--- src/rtl/lzd_pkg.sv ---
// Shared helpers for the leading-zero/leading-one normaliser.
//   clog2        : ceiling log2 usable in constant expressions
//   pad_width    : tree width, operand width rounded up to a power of two
//   tree_levels  : number of pairwise levels in the tree (log2 of pad_width)
//   split_level  : level at which the three-stage pipeline cuts the tree
//   count_width  : bits needed to hold a count of 0..DW
//   pipe_ok      : legal range check for the stage count
package lzd_pkg;

    localparam int PIPE_MIN = 1;
    localparam int PIPE_MAX = 3;

    function automatic int clog2(input int n);
        int r;
        r = 0;
        while ((1 << r) < n) r++;
        return r;
    endfunction

    function automatic int pad_width(input int dw);
        return 1 << clog2(dw);
    endfunction

    function automatic int tree_levels(input int dw);
        return clog2(dw);
    endfunction

    function automatic int split_level(input int dw);
        return (clog2(dw) + 1) / 2;
    endfunction

    function automatic int count_width(input int dw);
        return clog2(dw + 1);
    endfunction

    function automatic bit pipe_ok(input int p);
        return (p >= PIPE_MIN) && (p <= PIPE_MAX);
    endfunction

endpackage

--- src/rtl/lzd_tree.sv ---
// Combinational pairwise leading-terminator tree, levels START..STOP.
// A node at level k covers 2^k input bits and carries:
//   v : a terminating (set) bit exists somewhere in the group
//   p : leading count inside the group (k bits, kept in the low bits of an
//       L-bit field so every level uses the same storage width)
// Index order: higher node index = more significant bits.
// Ports:
//   v_in  : node valid bits at level START   (PW >> START nodes)
//   p_in  : node counts at level START, L bits per node
//   v_out : node valid bits at level STOP    (PW >> STOP nodes)
//   p_out : node counts at level STOP, L bits per node
module lzd_tree #(
    parameter int PW    = 64,
    parameter int L     = 6,
    parameter int START = 0,
    parameter int STOP  = 6
) (
    input  logic [(PW >> START)-1:0]     v_in,
    input  logic [(PW >> START)*L-1:0]   p_in,
    output logic [(PW >> STOP)-1:0]      v_out,
    output logic [(PW >> STOP)*L-1:0]    p_out
);

    localparam int NIN  = PW >> START;
    localparam int NOUT = PW >> STOP;
    localparam int NL   = STOP - START;

    logic [PW-1:0] v_l [0:NL];
    logic [L-1:0]  p_l [0:NL][0:PW-1];

    always_comb begin
        logic         hi_v;
        logic [L-1:0] p_t;
        hi_v = 1'b0;
        p_t  = '0;
        for (int k = 0; k <= NL; k++) begin
            v_l[k] = '0;
            for (int i = 0; i < PW; i++) p_l[k][i] = '0;
        end
        for (int i = 0; i < NIN; i++) begin
            v_l[0][i] = v_in[i];
            p_l[0][i] = p_in[i*L +: L];
        end
        for (int k = 0; k < NL; k++) begin
            for (int j = 0; j < PW / 2; j++) begin
                if (j < (PW >> (START + k + 1))) begin
                    hi_v = v_l[k][2*j+1];
                    v_l[k+1][j] = hi_v | v_l[k][2*j];
                    // Upper half terminates: count comes from it alone.
                    // Otherwise the whole upper half (2^level bits) is leading.
                    p_t = hi_v ? p_l[k][2*j+1] : p_l[k][2*j];
                    p_t[START+k] = ~hi_v;
                    p_l[k+1][j] = p_t;
                end
            end
        end
        for (int i = 0; i < NOUT; i++) begin
            v_out[i]         = v_l[NL][i];
            p_out[i*L +: L]  = p_l[NL][i];
        end
    end

endmodule

--- src/rtl/lzd_norm_pipe.sv ---
// Pipelined leading-zero / leading-one detector with left normaliser.
// One operand per cycle under valid/ready; result after exactly PIPE cycles
// when the output is not stalled.
// Ports:
//   clk, reset            : clock, asynchronous active-high reset
//   scan_in0, scan_en,
//   test_mode, scan_out0  : DFT hooks, not used by the logic (scan_out0 = 0)
//   in_valid/in_ready     : operand handshake
//   din, lo_mode, tag_in  : operand, 1 = count leading ones, sideband tag
//   out_valid/out_ready   : result handshake
//   numz                  : leading count 0..DW
//   dout                  : din << numz, zero filled
//   zero                  : no terminating bit (numz == DW)
//   tag_out               : tag of this result
// Handshake: a transfer happens on a cycle where valid and ready are both 1.
// The whole pipe advances together (adv = ~out_valid | out_ready); in_ready
// is adv, so bubbles never block acceptance while the output drains.
module lzd_norm_pipe
    import lzd_pkg::*;
#(
    parameter int DW   = 48,
    parameter int CW   = $clog2(DW + 1),
    parameter int PIPE = 2,
    parameter int TAGW = 4
) (
    input  logic            clk,
    input  logic            reset,
    input  logic            scan_in0,
    input  logic            scan_en,
    input  logic            test_mode,
    output logic            scan_out0,
    input  logic            in_valid,
    output logic            in_ready,
    input  logic [DW-1:0]   din,
    input  logic            lo_mode,
    input  logic [TAGW-1:0] tag_in,
    output logic            out_valid,
    input  logic            out_ready,
    output logic [CW-1:0]   numz,
    output logic [DW-1:0]   dout,
    output logic            zero,
    output logic [TAGW-1:0] tag_out
);

    localparam int PW = pad_width(DW);
    localparam int L  = tree_levels(DW);
    localparam int M  = split_level(DW);
    localparam int NM = PW >> M;

    logic unused_scan;
    assign unused_scan = ^{scan_in0, scan_en, test_mode};
    assign scan_out0   = 1'b0;

    logic adv;
    logic out_valid_q, out_valid_d;
    logic [CW-1:0]   numz_q, numz_d;
    logic [DW-1:0]   dout_q, dout_d;
    logic            zero_q, zero_d;
    logic [TAGW-1:0] tag_q, tag_d;

    assign adv      = ~out_valid_q | out_ready;
    assign in_ready = adv;

    // Operand (inverted for leading-one mode) in the MSBs, padding ones below
    // so the count saturates at DW whenever PW > DW.
    logic [PW-1:0] tree_in;
    always_comb begin
        tree_in = '1;
        tree_in[PW-1 -: DW] = din ^ {DW{lo_mode}};
    end

    // Last pre-output stage: count + original operand ready for the shifter.
    logic            fin_valid;
    logic [CW-1:0]   fin_numz;
    logic [DW-1:0]   fin_din;
    logic [TAGW-1:0] fin_tag;

    if (!pipe_ok(PIPE)) begin : g_bad
        $error("lzd_norm_pipe: PIPE must be 1..3");
        assign fin_valid = 1'b0;
        assign fin_numz  = '0;
        assign fin_din   = '0;
        assign fin_tag   = '0;
    end else if (PIPE == 1) begin : g_p1
        logic         root_v;
        logic [L-1:0] root_p;
        lzd_tree #(.PW(PW), .L(L), .START(0), .STOP(L)) u_tree (
            .v_in (tree_in),
            .p_in ('0),
            .v_out(root_v),
            .p_out(root_p)
        );
        // root_v can only be 0 when PW == DW and the operand has no terminator.
        assign fin_valid = in_valid;
        assign fin_numz  = root_v ? CW'(root_p) : CW'(DW);
        assign fin_din   = din;
        assign fin_tag   = tag_in;
    end else if (PIPE == 2) begin : g_p2
        logic         root_v;
        logic [L-1:0] root_p;
        logic            s1_valid_q, s1_valid_d;
        logic [CW-1:0]   s1_numz_q, s1_numz_d;
        logic [DW-1:0]   s1_din_q, s1_din_d;
        logic [TAGW-1:0] s1_tag_q, s1_tag_d;

        lzd_tree #(.PW(PW), .L(L), .START(0), .STOP(L)) u_tree (
            .v_in (tree_in),
            .p_in ('0),
            .v_out(root_v),
            .p_out(root_p)
        );

        always_comb begin
            s1_valid_d = s1_valid_q;
            s1_numz_d  = s1_numz_q;
            s1_din_d   = s1_din_q;
            s1_tag_d   = s1_tag_q;
            if (adv) begin
                s1_valid_d = in_valid;
                s1_numz_d  = root_v ? CW'(root_p) : CW'(DW);
                s1_din_d   = din;
                s1_tag_d   = tag_in;
            end
        end

        always_ff @(posedge clk or posedge reset) begin
            if (reset) begin
                s1_valid_q <= 1'b0;
                s1_numz_q  <= '0;
                s1_din_q   <= '0;
                s1_tag_q   <= '0;
            end else begin
                s1_valid_q <= s1_valid_d;
                s1_numz_q  <= s1_numz_d;
                s1_din_q   <= s1_din_d;
                s1_tag_q   <= s1_tag_d;
            end
        end

        assign fin_valid = s1_valid_q;
        assign fin_numz  = s1_numz_q;
        assign fin_din   = s1_din_q;
        assign fin_tag   = s1_tag_q;
    end else begin : g_p3
        logic [NM-1:0]   mid_v;
        logic [NM*L-1:0] mid_p;
        logic            root_v;
        logic [L-1:0]    root_p;
        logic            ma_valid_q, ma_valid_d;
        logic [NM-1:0]   ma_v_q, ma_v_d;
        logic [NM*L-1:0] ma_p_q, ma_p_d;
        logic [DW-1:0]   ma_din_q, ma_din_d;
        logic [TAGW-1:0] ma_tag_q, ma_tag_d;
        logic            s2_valid_q, s2_valid_d;
        logic [CW-1:0]   s2_numz_q, s2_numz_d;
        logic [DW-1:0]   s2_din_q, s2_din_d;
        logic [TAGW-1:0] s2_tag_q, s2_tag_d;

        // Tree cut at level M: the p/v vectors of that level are registered.
        lzd_tree #(.PW(PW), .L(L), .START(0), .STOP(M)) u_tree_lo (
            .v_in (tree_in),
            .p_in ('0),
            .v_out(mid_v),
            .p_out(mid_p)
        );

        lzd_tree #(.PW(PW), .L(L), .START(M), .STOP(L)) u_tree_hi (
            .v_in (ma_v_q),
            .p_in (ma_p_q),
            .v_out(root_v),
            .p_out(root_p)
        );

        always_comb begin
            ma_valid_d = ma_valid_q;
            ma_v_d     = ma_v_q;
            ma_p_d     = ma_p_q;
            ma_din_d   = ma_din_q;
            ma_tag_d   = ma_tag_q;
            s2_valid_d = s2_valid_q;
            s2_numz_d  = s2_numz_q;
            s2_din_d   = s2_din_q;
            s2_tag_d   = s2_tag_q;
            if (adv) begin
                ma_valid_d = in_valid;
                ma_v_d     = mid_v;
                ma_p_d     = mid_p;
                ma_din_d   = din;
                ma_tag_d   = tag_in;
                s2_valid_d = ma_valid_q;
                s2_numz_d  = root_v ? CW'(root_p) : CW'(DW);
                s2_din_d   = ma_din_q;
                s2_tag_d   = ma_tag_q;
            end
        end

        always_ff @(posedge clk or posedge reset) begin
            if (reset) begin
                ma_valid_q <= 1'b0;
                ma_v_q     <= '0;
                ma_p_q     <= '0;
                ma_din_q   <= '0;
                ma_tag_q   <= '0;
                s2_valid_q <= 1'b0;
                s2_numz_q  <= '0;
                s2_din_q   <= '0;
                s2_tag_q   <= '0;
            end else begin
                ma_valid_q <= ma_valid_d;
                ma_v_q     <= ma_v_d;
                ma_p_q     <= ma_p_d;
                ma_din_q   <= ma_din_d;
                ma_tag_q   <= ma_tag_d;
                s2_valid_q <= s2_valid_d;
                s2_numz_q  <= s2_numz_d;
                s2_din_q   <= s2_din_d;
                s2_tag_q   <= s2_tag_d;
            end
        end

        assign fin_valid = s2_valid_q;
        assign fin_numz  = s2_numz_q;
        assign fin_din   = s2_din_q;
        assign fin_tag   = s2_tag_q;
    end

    // Output stage: shifter. A shift by DW clears dout, covering zero = 1.
    always_comb begin
        out_valid_d = out_valid_q;
        numz_d      = numz_q;
        dout_d      = dout_q;
        zero_d      = zero_q;
        tag_d       = tag_q;
        if (adv) begin
            out_valid_d = fin_valid;
            numz_d      = fin_numz;
            dout_d      = fin_din << fin_numz;
            zero_d      = (fin_numz == CW'(DW));
            tag_d       = fin_tag;
        end
    end

    always_ff @(posedge clk or posedge reset) begin
        if (reset) begin
            out_valid_q <= 1'b0;
            numz_q      <= '0;
            dout_q      <= '0;
            zero_q      <= 1'b0;
            tag_q       <= '0;
        end else begin
            out_valid_q <= out_valid_d;
            numz_q      <= numz_d;
            dout_q      <= dout_d;
            zero_q      <= zero_d;
            tag_q       <= tag_d;
        end
    end

    assign out_valid = out_valid_q;
    assign numz      = numz_q;
    assign dout      = dout_q;
    assign zero      = zero_q;
    assign tag_out   = tag_q;

endmodule

--- config.mk ---
export PLATFORM = ihp-sg13g2
export DESIGN_NAME = lzd_norm_pipe
export DESIGN_NICKNAME = d
export VERILOG_FILES = /design/src/rtl/lzd_pkg.sv /design/src/rtl/lzd_tree.sv /design/src/rtl/lzd_norm_pipe.sv
export SDC_FILE = /design/constraint.sdc
export NUM_CORES = 1
export LEC_CHECK = 0
export ABC_AREA = 1
export BUFFER_PORTS_ARGS = -buffer_cell sg13g2_buf_2
export CAP_MARGIN = 20
export CORE_ASPECT_RATIO = 1.75
export CORE_UTILIZATION = 60
export CTS_BUF_LIST = sg13g2_buf_4 sg13g2_buf_8
export DETAILED_ROUTE_END_ITERATION = 7
export PLACE_DENSITY = 0.9
export SLEW_MARGIN = 10
export SYNTH_ARGS = -nofsm -noshare
export SYNTH_HDL_FRONTEND = slang
export SYNTH_SLANG_ARGS = --single-unit
--- constraint.sdc ---
create_clock -name clk -period 3.2 [get_ports clk]
set_input_delay 0.64 -clock clk [delete_from_list [all_inputs] [get_ports clk]]
set_output_delay 0.64 -clock clk [all_outputs]
set_load 0.02 [all_outputs]
After elaboration in Yosys (flattened, before gate mapping)
Index checks and enable logic that the tools add are counted.
{"block": "word_totals", "register_bits": 119, "inputBits": 60, "latchBits": 0, "wordCells": 132, "out_inout_bits": 62, "mem_count": 0, "romBits": 0, "mem_bits_rw": 0}
{"block": "op_classes", "add_sub_neg": 0, "n_bitwise": 97, "multipliers": 0, "eq_ne": 1, "reduce_logical": 0, "magnitude_cmp": 0, "n_div": 0, "muxes": 24, "shift": 1}
{"op": "1-bit inverter", "count": 49}
{"op": "48-bit by 6-bit left shift with 48-bit output", "count": 1}
{"op": "48-bit bitwise XOR", "count": 1}
{"op": "1-bit bitwise OR", "count": 47}
{"op": "1-bit two-way mux", "count": 12}
{"op": "2-bit two-way mux", "count": 6}
{"op": "3-bit two-way mux", "count": 3}
{"op": "4-bit two-way mux", "count": 2}
{"op": "6-bit == test (second input constant)", "count": 1}
{"op": "5-bit two-way mux", "count": 1}

Depth between registers and ports, before layout
{"block": "logic_depth", "word_depth": 7, "ltp_mapped": 17, "ltp_nobuf": 15}

Cells and area by module
A second synthesis with hierarchy kept.
{"block": "hier_totals", "hier_cells": 1205, "hier_area_um2": 15785.0}
{"mod": "lzd_norm_pipe", "seq_area_each_um2": 5829.7, "n_inst": 1, "cells_each": 1014, "area_per_inst_um2": 14235.5}
{"mod": "lzd_tree", "seq_area_each_um2": 0.0, "n_inst": 1, "cells_each": 191, "area_per_inst_um2": 1549.5}

Worst setup path after synthesis
OpenSTA, ideal clock, no wires.
{"block": "synth_path", "path_kind": "in2reg", "from": "input port lo_mode", "to": "register g_p2.s1_numz_q[2], in the netlist fin_numz[2]", "cell_stages": 11, "setup_ns": 0.128, "t_arrival_ns": 1.584, "path_buffers": 3, "slack_ns": 1.488, "required_ns": 3.072, "path_cell_list": "buf_16 buf_16 buf_16 nor3_1 o21ai_1 nand2b_1 nor2_2 nor2b_2 and2_1 a21oi_1 a22oi_1"}
{"block": "synth_via", "elab_chain_len": 7, "elab_cells_between_ends": 59, "cone_classes": "mux: 6; bitwise: 53"}
{"item": "start, declared", "line_no": "lzd_norm_pipe.sv:35", "rtl": "input logic lo_mode,"}
{"item": "48-bit bitwise XOR (*)", "line_no": "lzd_norm_pipe.sv:69", "rtl": "tree_in[PW-1 -: DW] = din ^ {DW{lo_mode}};"}
{"item": "1-bit bitwise OR (2 in series)", "line_no": "lzd_tree.sv:48", "rtl": "v_l[k+1][j] = hi_v | v_l[k][2*j];"}
{"item": "1-bit bitwise OR / 1-bit inverter (equally long branches)", "line_no": "lzd_tree.sv:48, lzd_tree.sv:52"}
{"item": "3-bit two-way mux / 1-bit bitwise OR (equally long branches)", "line_no": "lzd_tree.sv:51, lzd_tree.sv:48"}
{"item": "4-bit two-way mux / 1-bit bitwise OR (equally long branches)", "line_no": "lzd_tree.sv:51, lzd_tree.sv:48"}
{"item": "5-bit two-way mux (*)", "line_no": "lzd_tree.sv:51", "rtl": "p_t = hi_v ? p_l[k][2*j+1] : p_l[k][2*j];"}
{"item": "end signal, assigned", "line_no": "lzd_norm_pipe.sv:134", "rtl": "s1_numz_q <= s1_numz_d;"}
{"item": "end, declared", "line_no": "lzd_norm_pipe.sv:102", "rtl": "logic [CW-1:0] s1_numz_q, s1_numz_d;"}
Mark *: on every way between the ends. The rest lies on a longest branch, timed or not.
A chain may end at the register's enable or synchronous reset.

Final worst setup path
{"block": "layout_path", "from": "input port out_ready", "to": "output port in_ready"}
{"block": "layout_via", "elab_chain_len": 1}
{"item": "start, declared", "line_no": "lzd_norm_pipe.sv:38", "rtl": "input logic out_ready,"}
{"item": "1-bit bitwise OR", "line_no": "lzd_norm_pipe.sv:61", "rtl": "assign adv = ~out_valid_q | out_ready;"}
{"item": "end, declared", "line_no": "lzd_norm_pipe.sv:33", "rtl": "output logic in_ready,"}
No other way between the ends.

==> key figures <==
Critical path
  – R2R Path Start: fin_numz[0]
  – WP depth: 4
  – R2R setup slack: 1280 ps
  – CP Buf/Inv Count: 3
  – Critical Path AT: 1490 ps
  – Startpoint types: input pin
  – Critical R2R Capture: dout[25]
  – Worst setup EP type: output port
  – CP Launch Point: out_ready
  – Slowest-stage cell, CP: nor2b_1
  – CP top delay family: buffers and inverters
  – Max FO, Critical Path: 8
  – WP data required: 2560 ps
  – Worst Setup EP: in_ready
  – Most common cell on crit path: buf_2
  – Worst-case reg-to-reg path depth: 13
  – Slowest Stage Delay on Critical Path: 330 ps
  – Crit Path Class: in2out
  – CP Cell Sequence: buf_2, nor2b_1, inv_1, buf_2

Clock network
  – Post-CTS setup buffers: 0
  – CTS tree: built
  – Clk Tree Root Cell: buf_8
  – # resized after CTS: 0
  – CTS Buf Count: 49
  – Clock Latency Late Sink: 310 ps
  – H-tree depth: 5
  – Hold-fix buffers, CTS: 0
  – Clock Sinks: 119
  – CTS clock-pin slew for the worst setup and hold paths: 20 ps
  – Clock Tree Buf Depth: 3

Die
  – Die Area: 37300 sq um
  – Core area: 24100 sq um
  – Initial Util: 0.613
  – Die Height: 243 um
  – # IOs: 122
  – Die W: 154 um
  – Cell Rows: 54
  – Tapcells: 0

GRT
  – Grt ovf: 0
  – Vias in the first global route: 7895
  – Total GRT Usage: 0.119
  – Largest net degree at the start of global routing: 17
  – Antenna violations before repair: 0
  – First-pass GRT wire length: 50900 um

Pwr
  – Lkg Pwr: 536 nW
  – Part of the power in registers: 0.444
  – Sw Share: 0.277
  – Combinational fraction of design power: 0.260
  – Int Power: 0.00406 W
  – Power Density: 329 nW/um^2
  – Clock power share: 0.295
  – VDD IR max: 7.23 mV
  – Psw: 0.00156 W

Placement
  – Place WS: 896 ps
  – Port buffer count: 117
  – DP Cell Count: 1278
  – GP Congestion: 0.526
  – DP HPWL: 25300 um

Yosys
  – Mapped cell area: 14800 sq um
  – Yosys reg bits: 119
  – Largest family of logic cells by synthesized area: simple AND/OR/NAND/NOR gates
  – Post-synthesis cell type count: 34
  – Post-synthesis xor/xnor area fraction: 0.0226
  – Post-synthesis simple-gate area fraction: 0.247
  – Post-synthesis compound-gate area fraction: 0.190
  – Part of the Yosys area used for sequential elements: 0.395
  – Mux contribution to synthesized area: 0.0528
  – Post-Syn Area per Cell: 13.2 sq um
  – Yosys synthesis warning count: 1
  – Syn_nets: 1178
  – Mapped Cells: 1118

STA
  – Skew final: 12.3 ps
  – Setup violations, final: 0
  – Max-fanout violation count: 1
  – Fmax: 469 MHz
  – Slew Limit Fails: 0
  – WHS: 287 ps
  – Final worst path period need: 2130 ps
  – Final worst path period share: 0.666
  – Headroom to the max-slew limit: 0.825
  – Endpoints failing hold: 0
  – Slew @ Worst Pin: 438 ps
  – Final worst setup slack: 1070 ps
  – Setup TNS: 0 ps
  – RSZ-0062 raised after global routing: no

Detailed routing
  – Vias: 8454
  – Total Routed Length: 32500 um
  – Initial DRC Count: 643
  – Via density per instance: 6.33
  – Drc violations: 0
  – Pre-antenna DRT Iters: 5
  – DR WL/cell: 24.3 um
  – Number of nets with antenna violations after routing: 0

Finish
  – Share of cells above drive strength 1: 0.141
  – Commonest non-fill, non-tap cell in the layout: nand2_1
  – Diodes inserted: 0
  – Fin cells: 1336
  – FILL cells: 1207
  – Post-synthesis to final-layout area growth: 15.7%
  – Finished Core Util: 0.709
  – Most frequent cells in the layout: 233 x nand2_1, 184 x o21ai_1, 119 x dfrbpq_1, 119 x buf_1, 118 x buf_2
  – Nets@finish: 1389
  – Register area: 5830 sq um
  – Multi-input logic area: 7570 sq um

Hold path
  – Hold_sp: numz[2]
  – Hold crit path type: reg2reg

Run status
  – Failing checks: max-fanout violations
  – Status: complete, but fails checks

Run
  – Max Cap Viol: 0
synth_stat cells, drive strengths merged:
cell | count | area, sq um
a21o | 8 | 102
a21oi | 88 | 798
a221oi | 5 | 72.6
a22oi | 15 | 163
and2 | 9 | 81.6
and3 | 3 | 38.1
buf | 77 | 818
dfrbpq | 119 | 5830
inv | 98 | 544
mux2 | 43 | 780
nand2 | 239 | 1760
nand2b | 49 | 450
nand3 | 46 | 417
nand3b | 2 | 25.4
nand4 | 1 | 10.9
nor2 | 85 | 639
nor2b | 11 | 107
nor3 | 11 | 114
o21ai | 184 | 1670
or3 | 1 | 12.7
tielo | 1 | 7.26
xnor2 | 15 | 218
xor2 | 8 | 116
area by class of cell:
class	count	share of cell area
Inverter	98	0.0318
Sequential cell	119	0.341
Clock inverter	9	0.00287
Timing Repair Buffer	237	0.113
Multi-Input combinational cell	823	0.443
Clock buffer	49	0.0676
Tie cell	1	0.000425
per-stage QoR:
step | instance area [sq um] | power, W
floorplan | 14800 | 0.00348
global placement | 15900 | 0.00390
detailed placement | 15900 | 0.00394
CTS | 17100 | 0.00562
global route | 17100 | 0.00588
finish | 17100 | 0.00562
worst reg2reg max path, delay by kind of cell (launching register included):
| kind | cells | stage delay, ps |
|---|---|---|
| multiplexers | 1 | 160 |
| AND/OR/NAND/NOR | 3 | 200 |
| AO/OA/AOI/OAI | 6 | 600 |
| buffers and inverters | 3 | 560 |
| flip-flops | 1 | 250 |
power by group through the flow:
stage	Sequential [W]	Clock [W]	Combinational, W
2_1_floorplan	0.00261	0	0.000869
6_report	0.00250	0.00166	0.00146
5_1_grt	0.00252	0.00174	0.00161
3_5_place_dp	0.00251	0	0.00144
3_3_place_gp	0.00249	0	0.00141
4_1_cts	0.00250	0.00166	0.00146
how the worst min path moves through the flow:
stage,endpoint,slack [ps],cells past startpoint
final,numz[2],290,2
after global routing,fin_din[4],300,2
after CTS,numz[2],290,2
after detailed placement,numz[2],280,2
after global placement,tag_out[0],280,2
after floorplan,out_valid,270,2
registers in the layout, indices dropped and copies added (netlist names):
register / cells
dout: 48
fin_din: 48
fin_numz: 6
numz: 6
fin_tag: 4
tag_out: 4
fin_valid: 1
out_valid: 1
zero: 1
layer usage:
| metal | vias up | wire (um) | GRT usage | share of wire |
|---|---|---|---|---|
| Metal5 | - | 28 | 0 | 0.00086 |
| Metal4 | 2 | 3740 | 0.0225 | 0.11 |
| Metal3 | 472 | 12100 | 0.152 | 0.37 |
| Metal2 | 3788 | 16700 | 0.327 | 0.51 |
| Metal1 | 4192 | - | - | - |
cell families after synthesis:
kind of cell,count (synthesis)
simple gates,457
xor+xnor,23
mux,43
compound gates,300
other cells,1
flops,119
buf+inv,175
Power figures use the tool's default switching activity.
